$ cat config.mk
export PLATFORM = ihp-sg13g2
export DESIGN_NAME = bcd_display_scanner
export DESIGN_NICKNAME = d
export VERILOG_FILES = /design/src/rtl/bcd_display_scanner.sv
export SDC_FILE = /design/constraint.sdc
export NUM_CORES = 1
export LEC_CHECK = 0
export BUFFER_PORTS_ARGS = -buffer_cell sg13g2_buf_2
export CAP_MARGIN = 20
export CORE_MARGIN = 20
export CORE_UTILIZATION = 35
export DETAILED_ROUTE_END_ITERATION = 8
export GPL_TIMING_DRIVEN = 0
export PLACE_DENSITY = 0.66
export SYNTH_ARGS = -nofsm -noshare
export SYNTH_HDL_FRONTEND = slang
export SYNTH_SLANG_ARGS = --single-unit
$ cat constraint.sdc
create_clock -name clk -period 1.6 [get_ports clk]
set_clock_uncertainty 0.05 [all_clocks]
set_input_delay 0.08 -clock clk [delete_from_list [all_inputs] [get_ports clk]]
set_output_delay 0.08 -clock clk [all_outputs]
set_load 0.05 [all_outputs]
$ cat src/rtl/bcd_display_scanner.sv
// rtl/bcd_display_scanner.sv - time-multiplexed BCD digit scanner for a shared 7-segment decoder
//
// Purpose: steps through DIGITS display positions, SCAN_DIV clocks each,
// presenting one BCD nibble and a one-hot digit enable per position.
// New values are held pending and swapped into the display only at a
// frame boundary so a frame never shows a mix of old and new digits.
//
// Ports:
//   clk        system clock, rising edge
//   rst_n      asynchronous active-low reset
//   load       one-cycle strobe capturing digits_in as the pending value
//   digits_in  packed BCD, nibble i at [4i+3:4i], digit 0 least significant
//   blank_en   level: blank leading zeros
//   number     registered digit code to the segment decoder
//   dig_sel    registered one-hot digit enable (inverted if SEL_ACTIVE_LOW)
//   updated    one-cycle pulse when a pending value reaches the display
module bcd_display_scanner #(
    parameter int          DIGITS         = 6,
    parameter int          SCAN_DIV       = 50000,
    parameter logic [3:0]  BLANK_CODE     = 4'hF,
    parameter bit          SEL_ACTIVE_LOW = 1'b0
) (
    input  logic                  clk,
    input  logic                  rst_n,
    input  logic                  load,
    input  logic [4*DIGITS-1:0]   digits_in,
    input  logic                  blank_en,
    output logic [3:0]            number,
    output logic [DIGITS-1:0]     dig_sel,
    output logic                  updated
);

    localparam int                CW       = (SCAN_DIV > 1) ? $clog2(SCAN_DIV) : 1;
    localparam int                IW       = $clog2(DIGITS);
    localparam logic [CW-1:0]     CNT_LAST = CW'(SCAN_DIV - 1);
    localparam logic [IW-1:0]     IDX_LAST = IW'(DIGITS - 1);
    localparam logic [DIGITS-1:0] SEL_OFF  = {DIGITS{SEL_ACTIVE_LOW}};

    logic [CW-1:0]         cnt;
    logic [IW-1:0]         idx;
    logic [4*DIGITS-1:0]   disp;
    logic [4*DIGITS-1:0]   pend;
    logic                  pend_valid;

    logic                  tick;
    logic                  frame_end;
    logic                  commit;
    logic [3:0]            cur_digit;
    logic                  blank_cur;
    logic [DIGITS-1:0]     sel_hot;

    assign tick      = (cnt == CNT_LAST);
    assign frame_end = tick && (idx == IDX_LAST);
    assign commit    = frame_end && pend_valid;

    // Prescaler and scan position
    always_ff @(posedge clk or negedge rst_n) begin
        if (!rst_n) begin
            cnt <= '0;
            idx <= '0;
        end else begin
            cnt <= tick ? '0 : cnt + 1'b1;
            if (tick) begin
                idx <= (idx == IDX_LAST) ? '0 : idx + 1'b1;
            end
        end
    end

    // Pending/display double buffer. A load coinciding with a commit still
    // lands in pend: the old pending value goes to the display and the new
    // one waits for the next frame boundary.
    always_ff @(posedge clk or negedge rst_n) begin
        if (!rst_n) begin
            disp       <= '0;
            pend       <= '0;
            pend_valid <= 1'b0;
        end else begin
            if (commit) begin
                disp <= pend;
            end
            if (load) begin
                pend       <= digits_in;
                pend_valid <= 1'b1;
            end else if (commit) begin
                pend_valid <= 1'b0;
            end
        end
    end

    // Current digit select and blanking. A digit is a leading zero when it
    // and every more significant nibble are zero; codes 10..15 count as
    // non-zero so they stop blanking like any other digit.
    always_comb begin
        cur_digit = 4'h0;
        sel_hot   = '0;
        blank_cur = blank_en && (idx != '0);
        for (int j = 0; j < DIGITS; j++) begin
            if (IW'(j) == idx) begin
                cur_digit  = disp[4*j +: 4];
                sel_hot[j] = 1'b1;
            end
            if ((IW'(j) >= idx) && (disp[4*j +: 4] != 4'h0)) begin
                blank_cur = 1'b0;
            end
        end
    end

    always_ff @(posedge clk or negedge rst_n) begin
        if (!rst_n) begin
            number  <= BLANK_CODE;
            dig_sel <= SEL_OFF;
            updated <= 1'b0;
        end else begin
            number  <= blank_cur ? BLANK_CODE : cur_digit;
            dig_sel <= sel_hot ^ SEL_OFF;
            updated <= commit;
        end
    end

endmodule

==> impl_metrics.toml, run 1 <==
[clock_tree]
path_clk_slew_ps = 30
clock_path_buffers = 2
cts_tree = "built"
clk_latency_ps = 340
cts_buffers = 17
ctsRootBufferMaster = "buf_4"
htree_levels = 4
clkSinkCount = 79

[synthesis]
syn-instance-count = 249
syn-mean-instance-area_um2 = 24.4
yosysUniqueCellTypes = 28
yosys_register_bits = 79
yosys_warnings = 1
synth_seq_area_share_pct = 63.6
synth_nets = 277
syn_area_um2 = 6090

[routing]
drtIter0Drc = 63
drt_pre_antenna_iters = 4
ant_nets = 0
drc = 0
post_drt_via_cell_ratio = 5.91
avgRoutedWirePerCell_um = 26.5
vias = 2081
wirelength_mm = 9.31

[power_and_ir_drop]
power_mw = 4.09
peakVddDrop_v = 0.00526
powerDensity_nw_per_um2 = 552
p_leak_nw = 648

[setup_path]
crit_chain = "or2_1 > nor4_2 > and3_1 > buf_8 > nand3_1 > buf_4 > buf_8 > buf_2 > mux2_1"
path_delay_family = "simple AND/OR/NAND/NOR gates"
path_class = "register to register"
max_stage_delay_ps = 200
crit_fanout = 8
crit_buf_inv = 4
critPathArrivalTime_ps = 1680
startpoint_type = "register"
cp_data_required_time_ps = 1760
cp-end-kind = "register"
slowest_stage = "dfrbpq_1"
cpMostUsedCell = "buf_8"

[floorplanning]
io_pins = 39
core.rowCount = 34
fp.dieW_um = 172
tap_cells = 0
initial_core_util_pct = 36.0
die_area_um2 = 29500
core_um2 = 16900
die_y_um = 172

[global_routing]
busiest_layer = "Metal2"
grt_max_degree = 17
use_metal2_pct = 10.9
grt-ovfl-total = 0
grt.metal3_usage_pct = 7.56
use_metal4_pct = 0
antenna_found_initial = 0
grt_pass1_wl_mm = 14.5
grt_pass1_vias = 2276
grt_use_total_pct = 4.52

[final_layout]
final_nets = 381
final_cell_mix = "dfrbpq_1, mux2_1, buf_2, buf_1, dlygate4sd3_1"
fin_util_pct = 43.8
areaGrowthSynthToFinish_pct = 21.6
fin_area_um2 = 7400
diodes = 0
drive_above_1_share_pct = 18.2
final_common_cell = "dfrbpq_1"
nFillCells = 971

[sta]
setup_ws_ps = 85.7
rsz0062_at_grt = "false"
finalSetupViolCount = 0
slew_headroom_pct = 84.4
period_needed_ps = 1510
fmaxAchievable_mhz = 660
fin_crit_sh_pct = 94.6
drv_fanout = 1
maxSlewViolCount = 0
worst_pin_slew_ps = 390
tns_ps = 0
hold_viol = 0

[run_status]
status = "finished with violations"
violations = "fanout limit"

[job]
maxCapViolCount = 0

[placement]
place_ws_ps = 22.1
gp_congestion = 0.497
place_area_um2 = 6580
place_hpwl_mm = 6.98
io_buffers = 37

[worst_hold_path]
min_path_type = "primary input to register"
-- report_power, final --
group	total [mW]	internal [mW]	switching, mW
combinational	0.141	0.0902	0.0510
clock	1.24	0.754	0.480
sequential	2.71	2.69	0.0196
-- timing repair --
| action | in CTS | in global routing |
|---|---|---|
| setup buffers | 0 | 2 |
| gates resized for setup | 0 | 3 |
| endpoints found under the setup margin | 0 | 16 |
| endpoints found under the hold margin | 24 | 4 |
| hold buffers | 24 | 1 |
-- per-stage QoR --
step	hold slack, ps	instances
2_1_floorplan	127	249
3_3_place_gp	219	286
3_5_place_dp	219	307
4_1_cts	2.12	349
5_1_grt	80.5	352
6_report	75.7	352
-- final timing paths --
kind	start	end	slack (ps)	cells past startpoint
min in group asynchronous	rst_n	idx[0]	210	3
setup reg to reg	cnt[13]	disp[11]	90	9
hold reg to reg	cnt[0]	cnt[0]	220	1
setup / recovery	cnt[13]	disp[11]	90	9
hold / removal	blank_en	number[2]	80	4
max in group asynchronous	rst_n	pend[5]	890	4
-- cells by family (layout without fill, tap and decap cells) --
| family | Yosys count | in the layout | synth area share [%] |
|---|---|---|---|
| DFF | 79 | 79 | 63.6 |
| and+or+nand+nor | 63 | 63 | 9.78 |
| muxes | 56 | 56 | 17.0 |
| buffers and inverters | 19 | 122 | 2.95 |
| AOI/OAI and AO/OA | 16 | 16 | 2.86 |
| xor gates and xnor gates | 16 | 16 | 3.82 |
-- cell usage after synthesis, drive strengths merged --
| cell | instances | share of area [%] |
|---|---|---|
| dfrbpq | 79 | 64 |
| mux2 | 55 | 16 |
| buf | 11 | 2.2 |
| nand2 | 10 | 1.2 |
| nor2 | 10 | 1.3 |
| xnor2 | 9 | 2.1 |
| inv | 8 | 0.72 |
| nand3 | 8 | 1.2 |
| xor2 | 7 | 1.7 |
| nor2b | 6 | 0.89 |
| nor3 | 6 | 0.89 |
| nor4 | 6 | 1.4 |
| a21oi | 5 | 0.75 |
| and2 | 5 | 0.75 |
| a21o | 4 | 0.83 |
| nand4 | 4 | 0.72 |
| and3 | 3 | 0.63 |
| o21ai | 3 | 0.45 |
| or2 | 3 | 0.45 |
| a221oi | 2 | 0.48 |
| a22oi | 2 | 0.36 |
| mux4 | 1 | 0.63 |
| nand2b | 1 | 0.15 |
| or4 | 1 | 0.24 |
-- registers in the layout (all words and copies together), names as in the netlist --
| register | count |
|---|---|
| disp | 24 |
| pend | 24 |
| cnt | 16 |
| dig_sel | 6 |
| number | 4 |
| idx | 3 |
| pend_valid | 1 |
| updated | 1 |
-- tightest hold or removal path: stages --
cell and delay [ps]:
buf_2 70, nand3_1 40, a22oi_1 120, nor2_1 80
-- layer usage --
metal   routed length, µm  vias to the layer above  part of all wire, %
Metal1                  -                     1146                    -
Metal4                 77                        0                 0.83
Metal5                  0                        -                    0
Metal2               4890                      917                   52
Metal3               4350                       18                   47
-- cell type report --
| cell class | count | area (µm²) | share of cell area (%) |
|---|---|---|---|
| inverter | 8 | 43.5 | 0.588 |
| timing repair buffer | 85 | 914 | 12.4 |
| buffer | 11 | 136 | 1.84 |
| multi-input combinational | 151 | 2040 | 27.5 |
| sequential | 79 | 3870 | 52.3 |
| clock buffer | 17 | 392 | 5.30 |
| clock inverter | 1 | 5.44 | 0.0735 |
(Power assumes the default switching activity.)
==> run 2, diff against run 1 <==
Settings changed: PLACE_DENSITY 0.66 to 0.68.
Clock period 1.6 ns to 1.2 ns, I/O delays scaled along.
==> run 2 against run 1 <==
The run ends with fanout limit, setup timing unresolved. Global-route usage grew 0.22 points. Final area grew 7.0%. Non-clock buffer count grew 31. Sequential cell count is the same. Highest routed layer unchanged. Die area is the same. Utilization grew 3.1 points. Setup slack lost 180 ps. Largest cell class unchanged. Sequential share of layout area shrank 3.2 points. Sequential power grew 34%.
==> impl_metrics.toml, run 2 (synthesized netlist as in run 1, its figures left out) <==
[sta]
period_needed_ps = 1300
slew_headroom_pct = 90.6
rsz0062_at_grt = "true"
setup_ws_ps = -98.7
maxSlewViolCount = 0
tns_ps = -2010
fmaxAchievable_mhz = 770
hold_viol = 0
fin_crit_sh_pct = 108
worst_pin_slew_ps = 235
drv_fanout = 1
hold_slack_ps = 55.7
finalSetupViolCount = 26

[final_layout]
areaGrowthSynthToFinish_pct = 30.1
final_common_cell = "dfrbpq_1"
nFillCells = 953
final_cell_mix = "dfrbpq_1, mux2_1, buf_2, buf_1, dlygate4sd3_1"
fin_area_um2 = 7920
drive_above_1_share_pct = 24.0
diodes = 0
final_nets = 412
largest_registers = "disp (24), pend (24), cnt (16)"
fin_util_pct = 46.9

[routing]
wirelength_mm = 9.73
ant_nets = 0
drc = 0
drtIter0Drc = 92
vias = 2187
post_drt_via_cell_ratio = 5.71
avgRoutedWirePerCell_um = 25.4
drt_pre_antenna_iters = 4

[setup_path]
cp_data_required_time_ps = 1370
crit_fanout = 4
startpoint_type = "register"
critPathArrivalTime_ps = 1460
cp-end-kind = "register"
path_class = "register to register"

[worst_hold_path]
min_path_type = "primary input to asynchronous set/reset pin"

[placement]
place_hpwl_mm = 6.92
place_area_um2 = 6580
gp_congestion = 0.489
io_buffers = 37

[floorplanning]
tap_cells = 0
fp.dieW_um = 172
die_area_um2 = 29500
initial_core_util_pct = 36.0
die_y_um = 172
io_pins = 39
core_um2 = 16900
core.rowCount = 34

[power_and_ir_drop]
p_leak_nw = 622
powerDensity_nw_per_um2 = 689
peakVddDrop_v = 0.00923

[run_status]
violations = "fanout limit, setup timing"
status = "finished with violations"

[clock_tree]
ctsRootBufferMaster = "buf_4"
clk_latency_ps = 330
clock_path_buffers = 2
clkSinkCount = 79
cts_buffers = 17
htree_levels = 4
path_clk_slew_ps = 30
cts_tree = "built"

[global_routing]
grt_pass1_vias = 2404
grt-ovfl-total = 0
grt_use_total_pct = 4.74
antenna_found_initial = 0
grt_pass1_wl_mm = 15.3
grt_max_degree = 17

[job]
maxCapViolCount = 0
## run 2: cell count changes in the layout (fill, tap and decap cells not counted), moves of 2 or more
cell and change:
dlygate4sd3_1 +4, buf_8 +3, nor2b_2 +2, buf_4 +2, buf_2 +4, dfrbpq_1 -10
buf_1 +14, dfrbpq_2 +10, buf_16 +4, nor2b_1 -2
## run 2: area by class of cell
type                            count  area (µm²)  share of cell area (%)
Sequential cell                    79        3890                    49.1
Multi-Input combinational cell    151        2060                    26.0
Timing Repair Buffer              117        1390                    17.5
Clock buffer                       17         392                    4.95
Buffer                             10         145                    1.83
Inverter                            8        43.5                   0.550
Clock inverter                      1        5.44                  0.0687
## run 2: timing repair
action / in CTS / in global routing
hold buffers: 29 / 0
setup buffers: 28 / 10
resized for setup: 26 / 22
pin swaps: 10 / 12
hold endpoints to repair: 24 / 0
endpoints found under the setup margin: 34 / 38
## run 2: path summary, 6_finish.rpt
kind	to	slack (ps)	startpoint	cells past startpoint
max reg2reg	disp[4]	-100	cnt[12]	8
max	disp[4]	-100	cnt[12]	8
min reg2reg	cnt[2]	250	cnt[2]	1
max in group asynchronous	pend[23]	240	rst_n	5
min in group clk	number[0]	60	blank_en	4
min	pend[4]	60	rst_n	2
## run 2: power breakdown
part           total, mW  switching [mW]  internal (mW)
logic              0.204          0.0683          0.136
clock network       1.64           0.632           1.01
registers           3.62          0.0261           3.59
## run 2: per-layer routing
metal,part of all wire [%],vias to the layer above,GRT usage [%],wire (µm)
Metal3,48,23,8.23,4690
Metal4,1.6,0,0,160
Metal2,50,956,11.0,4880
Metal5,0,-,0,0
Metal1,-,1208,-,-
## run 2: stage by stage
stage	power [mW]	setup WS [ps]	std cells
after floorplan	3.70	-47.7	249
after global placement	3.77	-145	286
after detailed placement	3.79	-383	307
after CTS	5.50	-141	382
after global routing	5.61	-161	383
final	5.46	-98.7	383
## run 2: worst max-delay path, cell delays in order, from the launching register on
cell      delay [ps]
dfrbpq_2         190
or2_1            120
nor4_2           140
and3_2           170
nand3_1          110
buf_8            120
buf_1             80
buf_8             80
mux2_1           120
==> run 3, diff against run 2 <==
Settings changed: CORE_ASPECT_RATIO from default to 1.25, CORE_UTILIZATION 35 to 30, PLACE_DENSITY 0.68 to 0.61.
==> run 3 against run 2 <==
The run still ends with fanout limit, setup timing unresolved. First-iteration DRC count down 50%. Worst hold slack worse by 25 ps. Register-to-register slack worse by 40 ps. Wire length up 2.6%. Critical path depth unchanged. Utilization down 5.5 points. Final area up 2.8%. Clock power up 70%. Sequential share of layout area down 1.3 points. Die area up 13%. Critical endpoint is now disp[6]. Largest cell class unchanged. Largest power group unchanged.
==> impl_metrics.toml, run 3 (synthesized netlist as in run 1, its figures left out) <==
[setup_path]
path_class = "register to register"
cp_data_required_time_ps = 1320
slowest_stage = "dfrbpq_2"
max_stage_delay_ps = 190
crit_fanout = 4
cp-end-kind = "register"
startpoint_type = "register"
crit_chain = "or2_1 > nor4_2 > and3_1 > nand3_1 > buf_8 > buf_16 > buf_1 > mux2_1"
critPathArrivalTime_ps = 1460

[power_and_ir_drop]
p_leak_nw = 796
powerDensity_nw_per_um2 = 810
peakVddDrop_v = 0.00756

[global_routing]
grt_pass1_wl_mm = 15.4
antenna_found_initial = 0
grt_max_degree = 17
grt_pass1_vias = 2399
grt_use_total_pct = 4.20
grt-ovfl-total = 0

[sta]
fin_crit_sh_pct = 112
period_needed_ps = 1340
drv_fanout = 1
rsz0062_at_grt = "true"
fmaxAchievable_mhz = 746
slew_headroom_pct = 90.4
worst_pin_slew_ps = 240
finalSetupViolCount = 25
maxSlewViolCount = 0
hold_viol = 0
setup_ws_ps = -140

[run_status]
status = "finished with violations"
violations = "fanout limit, setup timing"

[final_layout]
fin_util_pct = 41.3
areaGrowthSynthToFinish_pct = 33.8
final_common_cell = "dfrbpq_1"
final_nets = 406
drive_above_1_share_pct = 22.5
final_cell_mix = "dfrbpq_1, mux2_1, buf_1, buf_2, dlygate4sd3_1"
diodes = 0
largest_registers = "disp (24), pend (24), cnt (16)"

[job]
maxCapViolCount = 0

[floorplanning]
die_y_um = 199
tap_cells = 0
initial_core_util_pct = 30.9
core_um2 = 19700
die_area_um2 = 33400
core.rowCount = 41
io_pins = 39
fp.dieW_um = 167

[routing]
wirelength_mm = 9.98
drtIter0Drc = 46
wl_metal3_mm = 4.28
post_drt_via_cell_ratio = 5.86
drt_pre_antenna_iters = 4
ant_nets = 0
wl_metal2_mm = 5.52
avgRoutedWirePerCell_um = 26.5
wl_metal4_um = 184
drc = 0
vias = 2210

[placement]
io_buffers = 37
place_ws_ps = -465
place_hpwl_mm = 7.17
gp_congestion = 0.495

[clock_tree]
clkSinkCount = 79
clk_latency_ps = 290
path_clk_slew_ps = 30
clock_path_buffers = 2
cts_tree = "built"
htree_levels = 4
cts_buffers = 17
ctsRootBufferMaster = "buf_8"

[worst_hold_path]
min_path_type = "primary input to register"
-- run 3: final timing paths --
path                            startpoint  endpoint  slack [ps]  cells after the start
worst max-delay path               cnt[13]   disp[6]        -140                      8
max in group asynchronous            rst_n    cnt[2]         510                      4
min in group asynchronous            rst_n    idx[1]          40                      2
worst min register to register      cnt[1]    cnt[1]         230                      1
worst min-delay path                  load  pend[19]          30                      2
worst max register to register     cnt[13]   disp[6]        -140                      8
-- run 3: final cells by class --
class                           count  area [µm²]
Fill cell                        1148       11600
Multi-Input combinational cell    151        2050
Timing Repair Buffer              111        1240
Inverter                            8        43.5
Clock buffer                       17         749
Sequential cell                    79        3890
Clock inverter                      1        5.44
Buffer                             10         165
-- run 3: repair_timing --
action	CTS	global route
gates resized for setup	25	14
hold endpoints to repair	24	0
hold buffers	24	0
pin swaps	6	11
setup buffers	18	15
setup endpoints to repair	35	35
-- run 3: critical path: cells and delay by family, from the launching register on --
kind	cells	cell delay, ps
buffers and inverters	3	280
multiplexers	1	130
flip-flops	1	190
AND/OR/NAND/NOR	4	570
-- run 3: metal layers --
metal,vias up,share of wire [%],track usage (%)
Metal2,983,55,11.0
Metal4,0,1.8,0
Metal3,31,43,6.37
Metal5,-,0,0
Metal1,1196,-,-
-- run 3: power breakdown --
part / internal, mW / total [mW] / switching (mW)
clock: 1.99 / 2.79 / 0.795
sequential: 3.59 / 3.62 / 0.0267
combinational: 0.119 / 0.186 / 0.0672
total: 5.71 / 6.60 / 0.889
-- run 3: through the flow --
step | hold WS (ps) | TNS, ps | power [mW] | cell area, µm² | std cells
2_1_floorplan | 107 | -930 | 3.70 | 6090 | 249
3_3_place_gp | 199 | -12370 | 3.78 | 6420 | 286
3_5_place_dp | 199 | -8990 | 3.79 | 6580 | 308
4_1_cts | 17.6 | -5230 | 6.65 | 8040 | 368
5_1_grt | 20.8 | -6240 | 6.76 | 8140 | 377
6_report | 30.7 | -3130 | 6.60 | 8140 | 377
